**src/rtl/mix_column_engine_if.sv**
```systemverilog
// Block handshake bus for mix_column_engine: input channel, output channel and busy status.
interface mix_column_engine_if;
    localparam int unsigned DATA_W = 128;

    logic              in_valid;
    logic              in_ready;
    logic [DATA_W-1:0] data_in;
    logic              inv;
    logic              out_valid;
    logic              out_ready;
    logic [DATA_W-1:0] data_out;
    logic              busy;

    modport master (
        output in_valid, data_in, inv, out_ready,
        input  in_ready, out_valid, data_out, busy
    );

    modport slave (
        input  in_valid, data_in, inv, out_ready,
        output in_ready, out_valid, data_out, busy
    );
endinterface

```
**src/rtl/mix_column_engine.sv**
```systemverilog
// Iterative AES MixColumns engine, COLS_PER_CYCLE columns per beat.
// Define MIX_COLUMN_INV_EN to build the InvMixColumns datapath selected per block by inv.
module mix_column_engine #(
    parameter int unsigned COLS_PER_CYCLE = 1
) (
    input  logic                clk,
    input  logic                rst,
    mix_column_engine_if.slave  bus
);
    localparam int unsigned NBEATS = 4 / COLS_PER_CYCLE;
    localparam int unsigned CNT_W  = (NBEATS > 1) ? $clog2(NBEATS) : 1;
    localparam int unsigned COL_W  = 32;
    localparam int unsigned DATA_W = 128;

    generate
        if (!(COLS_PER_CYCLE == 1 || COLS_PER_CYCLE == 2 || COLS_PER_CYCLE == 4)) begin : g_bad_cfg
            $error("mix_column_engine: COLS_PER_CYCLE must be 1, 2 or 4");
        end
    endgenerate

    typedef enum logic [1:0] {IDLE, BUSY, DONE} state_t;

    state_t             state, state_n;
    logic [CNT_W-1:0]   cnt, cnt_n;
    logic [DATA_W-1:0]  src, src_n;
    logic [DATA_W-1:0]  res, res_n;
    logic [DATA_W-1:0]  data_out_q, data_out_n;
    logic               in_ready_q, out_valid_q, busy_q;
    logic [6:0]         col_base;

    function automatic logic [7:0] xtime(input logic [7:0] b);
        return {b[6:0], 1'b0} ^ (b[7] ? 8'h1b : 8'h00);
    endfunction

    function automatic logic [31:0] mix_fwd(input logic [31:0] c);
        logic [7:0] s0, s1, s2, s3, d0, d1, d2, d3;
        s0 = c[7:0];   s1 = c[15:8];  s2 = c[23:16]; s3 = c[31:24];
        d0 = xtime(s0); d1 = xtime(s1); d2 = xtime(s2); d3 = xtime(s3);
        // 3*s is formed as xtime(s) ^ s
        return {d0 ^ s0 ^ s1 ^ s2 ^ d3,
                s0 ^ s1 ^ d2 ^ d3 ^ s3,
                s0 ^ d1 ^ d2 ^ s2 ^ s3,
                d0 ^ d1 ^ s1 ^ s2 ^ s3};
    endfunction

`ifdef MIX_COLUMN_INV_EN
    logic mode, mode_n;

    function automatic logic [31:0] mix_inv(input logic [31:0] c);
        logic [7:0] s [4];
        logic [7:0] m9 [4];
        logic [7:0] m11 [4];
        logic [7:0] m13 [4];
        logic [7:0] m14 [4];
        logic [7:0] x2, x4, x8;
        for (int i = 0; i < 4; i++) begin
            s[i]   = c[8*i +: 8];
            x2     = xtime(s[i]);
            x4     = xtime(x2);
            x8     = xtime(x4);
            m9[i]  = x8 ^ s[i];
            m11[i] = x8 ^ x2 ^ s[i];
            m13[i] = x8 ^ x4 ^ s[i];
            m14[i] = x8 ^ x4 ^ x2;
        end
        return {m11[0] ^ m13[1] ^ m9[2]  ^ m14[3],
                m13[0] ^ m9[1]  ^ m14[2] ^ m11[3],
                m9[0]  ^ m14[1] ^ m11[2] ^ m13[3],
                m14[0] ^ m11[1] ^ m13[2] ^ m9[3]};
    endfunction
`else
    logic unused_inv;
    assign unused_inv = bus.inv;
`endif

    // Next-state, beat datapath and output staging
    always_comb begin
        state_n    = state;
        cnt_n      = cnt;
        src_n      = src;
        res_n      = res;
        data_out_n = data_out_q;
        col_base   = '0;
`ifdef MIX_COLUMN_INV_EN
        mode_n     = mode;
`endif
        case (state)
            IDLE: begin
                if (bus.in_valid) begin
                    src_n   = bus.data_in;
                    cnt_n   = '0;
                    state_n = BUSY;
`ifdef MIX_COLUMN_INV_EN
                    mode_n  = bus.inv;
`endif
                end
            end
            BUSY: begin
                for (int unsigned k = 0; k < COLS_PER_CYCLE; k++) begin
                    col_base = 7'((32'(cnt) * COLS_PER_CYCLE + k) * COL_W);
`ifdef MIX_COLUMN_INV_EN
                    res_n[col_base +: COL_W] = mode ? mix_inv(src[col_base +: COL_W])
                                                    : mix_fwd(src[col_base +: COL_W]);
`else
                    res_n[col_base +: COL_W] = mix_fwd(src[col_base +: COL_W]);
`endif
                end
                if (cnt == CNT_W'(NBEATS - 1)) begin
                    cnt_n      = '0;
                    data_out_n = res_n;
                    state_n    = DONE;
                end else begin
                    cnt_n = cnt + CNT_W'(1);
                end
            end
            DONE: begin
                if (bus.out_ready) state_n = IDLE;
            end
            default: state_n = IDLE;
        endcase
    end

    // State register; handshake flags are decoded from the next state so they stay registered
    always_ff @(posedge clk or negedge rst) begin
        if (!rst) begin
            state       <= IDLE;
            cnt         <= '0;
            src         <= '0;
            res         <= '0;
            data_out_q  <= '0;
            in_ready_q  <= 1'b1;
            out_valid_q <= 1'b0;
            busy_q      <= 1'b0;
`ifdef MIX_COLUMN_INV_EN
            mode        <= 1'b0;
`endif
        end else begin
            state       <= state_n;
            cnt         <= cnt_n;
            src         <= src_n;
            res         <= res_n;
            data_out_q  <= data_out_n;
            in_ready_q  <= (state_n == IDLE);
            out_valid_q <= (state_n == DONE);
            busy_q      <= (state_n != IDLE);
`ifdef MIX_COLUMN_INV_EN
            mode        <= mode_n;
`endif
        end
    end

    assign bus.in_ready  = in_ready_q;
    assign bus.out_valid = out_valid_q;
    assign bus.data_out  = data_out_q;
    assign bus.busy      = busy_q;
endmodule

```
**src/flat_wrapper.sv**
```systemverilog
// flat-port wrapper written by rule: the top's interface ports become plain ports
module mix_column_engine_flat 
#(
    parameter int unsigned COLS_PER_CYCLE = 1
)
  (clk, rst, bus_in_valid, bus_data_in, bus_inv, bus_out_ready, bus_in_ready, bus_out_valid, bus_data_out, bus_busy);
  mix_column_engine_if bus_i ();
  input  logic clk;
  input  logic rst;
  input wire logic [$bits(bus_i.in_valid)-1:0] bus_in_valid;
  input wire logic [$bits(bus_i.data_in)-1:0] bus_data_in;
  input wire logic [$bits(bus_i.inv)-1:0] bus_inv;
  input wire logic [$bits(bus_i.out_ready)-1:0] bus_out_ready;
  output wire logic [$bits(bus_i.in_ready)-1:0] bus_in_ready;
  output wire logic [$bits(bus_i.out_valid)-1:0] bus_out_valid;
  output wire logic [$bits(bus_i.data_out)-1:0] bus_data_out;
  output wire logic [$bits(bus_i.busy)-1:0] bus_busy;
  assign bus_i.in_valid = bus_in_valid;
  assign bus_i.data_in = bus_data_in;
  assign bus_i.inv = bus_inv;
  assign bus_i.out_ready = bus_out_ready;
  assign bus_in_ready = bus_i.in_ready;
  assign bus_out_valid = bus_i.out_valid;
  assign bus_data_out = bus_i.data_out;
  assign bus_busy = bus_i.busy;
  mix_column_engine #(.COLS_PER_CYCLE(COLS_PER_CYCLE)) u_core (.clk(clk), .rst(rst), .bus(bus_i));
endmodule
```
**config.mk**
```make
export PLATFORM = asap7
export DESIGN_NAME = mix_column_engine_flat
export DESIGN_NICKNAME = d
export VERILOG_FILES = /design/src/rtl/mix_column_engine_if.sv /design/src/rtl/mix_column_engine.sv /design/src/flat_wrapper.sv
export SDC_FILE = /design/constraint.sdc
export NUM_CORES = 1
export LEC_CHECK = 0
export BUFFER_PORTS_ARGS = -buffer_cell BUFx2_ASAP7_75t_R
export CORE_MARGIN = 0.75
export CORE_UTILIZATION = 50
export CORNER = WC
export DETAILED_ROUTE_END_ITERATION = 7
export MAX_ROUTING_LAYER = M5
export PLACE_DENSITY = 0.81
export SLEW_MARGIN = 40
export SYNTH_ARGS = -nofsm -noshare
export SYNTH_HDL_FRONTEND = slang
export SYNTH_SLANG_ARGS = --single-unit
```
**constraint.sdc**
```tcl
# times in ps, capacitances in fF
create_clock -name clk -period 1190 [get_ports clk]
set_input_delay 178.5 -clock clk [delete_from_list [all_inputs] [get_ports clk]]
set_output_delay 178.5 -clock clk [all_outputs]
set_load 0.5 [all_outputs]
```
== After elaboration in Yosys (flattened, before gate mapping) ==
Index checks and enable logic that the tools add are counted.
Storage, ports and cells
  bits in latches: 0
  output and inout port bits: 131
  bits in writable memories: 0
  memories kept: 0
  bits in registers: 391
  bits in read-only memories: 0
Operators by class
  $lt $le $gt $ge: 0
  shift operators: 3
  equal/unequal tests: 5
  $add $sub $neg: 2
  bitwise gates (word level): 20
  divide/modulo/power cells: 0
  muxes and demuxes: 12
  multiply operators: 0
  reductions and logical operators: 7
Operator list (number)
  $xor 8x8->8: 20
  $bwmux 128: 1
  $shift 32x9->128 const A: 1
  $shiftx 128x8->32: 1
  $shiftx 32x9->128: 1
  $mux 5: 4
  $mux 2: 5
  $neg 7->9: 1
  $eq 2x2->1 const B: 3
  $pmux 2 s3: 1
  $reduce_and 2->1: 3
  $logic_not 2->1: 2
  $pmux 2 s2: 1
  $reduce_bool 2->1: 2
  $add 2x1->2 const B: 1
  $eq 2x1->1 const B: 1
  $ne 2x2->1 const B: 1

== Longest topological paths before layout ==
  word-level depth: 9
  mapped depth: 10

== Worst setup path before layout ==
Ideal clock, no wire load.
  kind: reg-to-reg
  from: register u_core.cnt[0]
  to: register u_core.res[55]
  required time: 1155.2 ps
  arrival time: 487.1 ps
  period minus slack after synthesis: 522.0 ps
  path slack: 668.0 ps
  buffers on the path: 3
  cell stages (with the launch flop): 10
  cells stage by stage: DFFASRHQNx1 > BUFx6f > BUFx6f > BUFx4f > AND2x2 > AO211x2 > OA211x2 > OR3x1 > AOI21x1 > OA31x2
Between the ends
  cells in the longest elaborated chain, start to end: 9
  elaborated cells between the ends (all ways): 29
  classes of those cells: add/sub: 1; shift: 3; mux: 5; bitwise: 20
Ends and longest elaborated chain
  start, declared: line mix_column_engine.sv:24  | logic [CNT_W-1:0] cnt, cnt_n;
  start signal, assigned: line mix_column_engine.sv:139  | cnt <= cnt_n;
  $shiftx 128x8->32: line mix_column_engine.sv:105  | res_n[col_base +: COL_W] = mix_fwd(src[col_base +: COL_W]);
  $mux 5: line mix_column_engine.sv:32  | return {b[6:0], 1'b0} ^ (b[7] ? 8'h1b : 8'h00);
  $xor 8x8->8: line mix_column_engine.sv:32
  $xor 8x8->8, on equally long branches (4 in series): line mix_column_engine.sv:43, mix_column_engine.sv:40, mix_column_engine.sv:42
  $shiftx 32x9->128: line mix_column_engine.sv:105
  $bwmux 128 (*): line mix_column_engine.sv:105
  end signal, assigned: line mix_column_engine.sv:141  | res <= res_n;
  end, declared: line mix_column_engine.sv:26  | logic [DATA_W-1:0] res, res_n;
Every way passes the cells marked *; elsewhere a longest branch is shown, timed or not.
A chain may end at the register's enable or synchronous reset.

== Final worst setup path ==
  from: register u_core.cnt[0]
  to: register u_core.res[28]
Same word-level chain as after synthesis.

==> impl_results.md <==
- Final Net Count: 2503
- Complex-gate fraction of the synthesized area: 0.332
- Top cells by area, synth: DFFASRHQNx1 46%, OA31x2 9.4%, NAND2x1 8.8%
- # hold bufs at CTS: 0
- CP Launch Type: flop
- CTS clock-pin slew for the worst setup and hold paths: about 23 ps
- Worst path max stage delay: 118 ps
- Per-cell routed wire length: 2.63 um
- Fmax: roughly 1.3 GHz
- Synthesized flop and latch total: approximately 360
- First-pass GRT wire length: 10100 um
- Required @ worst endpoint: 1283 ps
- Die area: 671 sq um
- GRT Total Usage: 0.155
- Multi-input logic area: approximately 150 sq um
- Clock latency on the worst-skew pair: 132 ps
- Via-to-Cell Ratio: 7.71
- Synthesized-area fraction occupied by and/or/nand/nor cells: 0.153
- Worst Skew: 15.2 ps
- Initial Utilization: 0.503
- # setup viols final: 0
- Crit path time final: 752 ps
- Post-synth top area share: 0.456
- Site row count: 90
- Worst Path Arrival: 846 ps
- Critical path capture point type: flop
- # fillers: 2675
- Die X: 25.9 um
- Crit Path Max Fanout: 44
- CTS sink count: ~360
- Share of cells above drive strength 1: 0.381
- Die H: about 26 um
- Ys flop type: DFFASRHQNx1
- CTS tree: built
- Largest net degree at the start of global routing: 82
- Critical path, cell by cell: INVx6, BUFx16f, BUFx5, AOI211x1, AO211x2, OA211x2, AOI211x1, OA31x2
- Drc violations: 0
- Setup TNS: 0 ps
- Crit path kind: reg2reg
- Worst slew margin: 0.422
- Number of buffers created by CTS: 21
- XOR/XNOR share of the synthesized area: 0.00269
- Vias: 19753
- Setup repair bufs after CTS: 0
- Post-CTS resize count: 0
- Slowest cell on crit path: DFFASRHQNx1
- Area growth syn-to-layout: 17.0%
- Most frequent cells in the layout: 358 x DFFASRHQNx1, 358 x TIEHIx1, 298 x NAND2x1
- Synth area leader: DFFASRHQNx1
- Syn Inst Count: around 1800
- Sequential share of the synthesized area: 0.456
- Sum of buffers and inverters on the critical path: 3
- Worst-Margin Slew: 185 ps
- Number of diodes: 0
- DRT iter0 DRCs: 598
- Final wirelength: a little under 7000 um
- Synth Cell Area: 298 sq um
- Worst slack, placed: ~420 ps
- # H-tree levels: 1
- Hold Crit Class: in2async
- Final hold vios: 0
- Main combinational cell family by area after synthesis: compound AO/OA/AOI/OAI gates
- Post-Layout Cell Count: 2563
- Fin crit share: 0.632
- Post-route cell area: between 300 and 400 sq um
- Most used cell, CP: AOI211x1
- RSZ-0062 raised after global routing: false
- Max-slew violations: 0
- CTS max path bufs: 3
- Area post-placement: 335 sq um
- Placer Congestion: 0.733
- Dpl hpwl: 5270 um
- Worst path top cell family by delay: compound AO/OA/AOI/OAI gates
- DRT Pass-1 Iters: 4
- Yosys warnings: 1
- Post-route ant nets: 0
- Dpl cells: between 2000 and 3000
- Core Footprint: 592 sq um
- Post-synthesis async set-or-reset flop share: 1.00
- Post-synthesis adder-cell area fraction: 0
- Final worst slack: 438 ps
- Root Buffer: BUFx8
- Syn_area_per_cell: 0.166 sq um
- Outcome: finished clean
- Reg area: 136 sq um
- Overflow after GRT: 0
- Max-cap violations: 0
- Vias in the first global route: 17314
- Synth cell types: 32
- I/O pin count: around 260
- PortBufs: 262
-- layout make-up --
type | instances | area share
well taps | 180 | 0.0151
clock buffers | 29 | 0.0218
tie cells | 358 | 0.0449
flip-flops and latches | 358 | 0.390
multi-input cells | 1166 | 0.417
clock inverters | 7 | 0.00251
repair buffers | 325 | 0.0915
inverters | 140 | 0.0180
-- cells in the mapped netlist (all sizes together), types with 71 or more instances --
master / instances
DFFASRHQN: 358
OA31: 128
AOI211: 78
OA21: 161
AO21: 74
NOR2: 71
NAND2: 298
INV: 140
OA211: 74
AND2: 85
BUF: 130
AO211: 87
-- final timing paths --
| kind | from | endpoint | slack (ps) | cells after the start |
|---|---|---|---|---|
| worst max-delay path | u_core.cnt[0] | u_core.res[28] | 438 | 8 |
| worst min-delay path | rst | u_core.bus.data_out[24] | 42 | 1 |
| worst max register to register | u_core.cnt[0] | u_core.res[28] | 438 | 8 |
| worst min register to register | u_core.res[40] | u_core.bus.data_out[40] | 96 | 2 |
| max in group asynchronous | rst | u_core.src[37] | 757 | 7 |
| min in group clk | bus_data_in[75] | u_core.src[75] | 75 | 2 |
-- sequential cells by signal, indices dropped and copies added, names as in the netlist --
name                  count
u_core.bus.out_valid      1
u_core.bus.data_out     128
u_core.bus.busy           1
u_core.state              1
u_core.src              128
u_core.cnt                2
u_core.bus.in_ready       1
u_core.res               96
-- through the flow --
step / util / hold WS (ps)
after CTS: 0.581 / 69.9
after detailed placement: 0.566 / 102
after global placement: 0.557 / 102
after global routing: 0.589 / 31.9
final: 0.589 / 41.5
after floorplan: - / 99.3
-- logic make-up (layout without fill, tap and decap cells) --
| group | after synthesis | in the layout |
|---|---|---|
| other | 1 | 358 |
| AO/OA/AOI/OAI | 648 | 648 |
| buffers and inverters | 270 | 501 |
| XOR/XNOR | 5 | 5 |
| flip-flops | 358 | 358 |
| AND/OR/NAND/NOR | 513 | 513 |
-- layer usage --
metal,GRT usage,wire length (um),vias up
M7,-,0,-
M6,-,0,0
M5,0.0346,309,0
M4,0.0232,750,191
M3,0.235,3280,1428
M2,0.290,2420,11140
M1,-,-,6994
-- worst register-to-register path: stages (launching register included) --
cell         delay, ps
DFFASRHQNx1        118
INVx6               42
BUFx16f             50
BUFx5              100
AOI211x1           123
AO211x2             60
OA211x2             68
AOI211x1            78
OA31x2              77
Power is left out: the tool's default activity adds up to more than one toggle a clock period on the data nets, which glitch-free logic cannot reach.
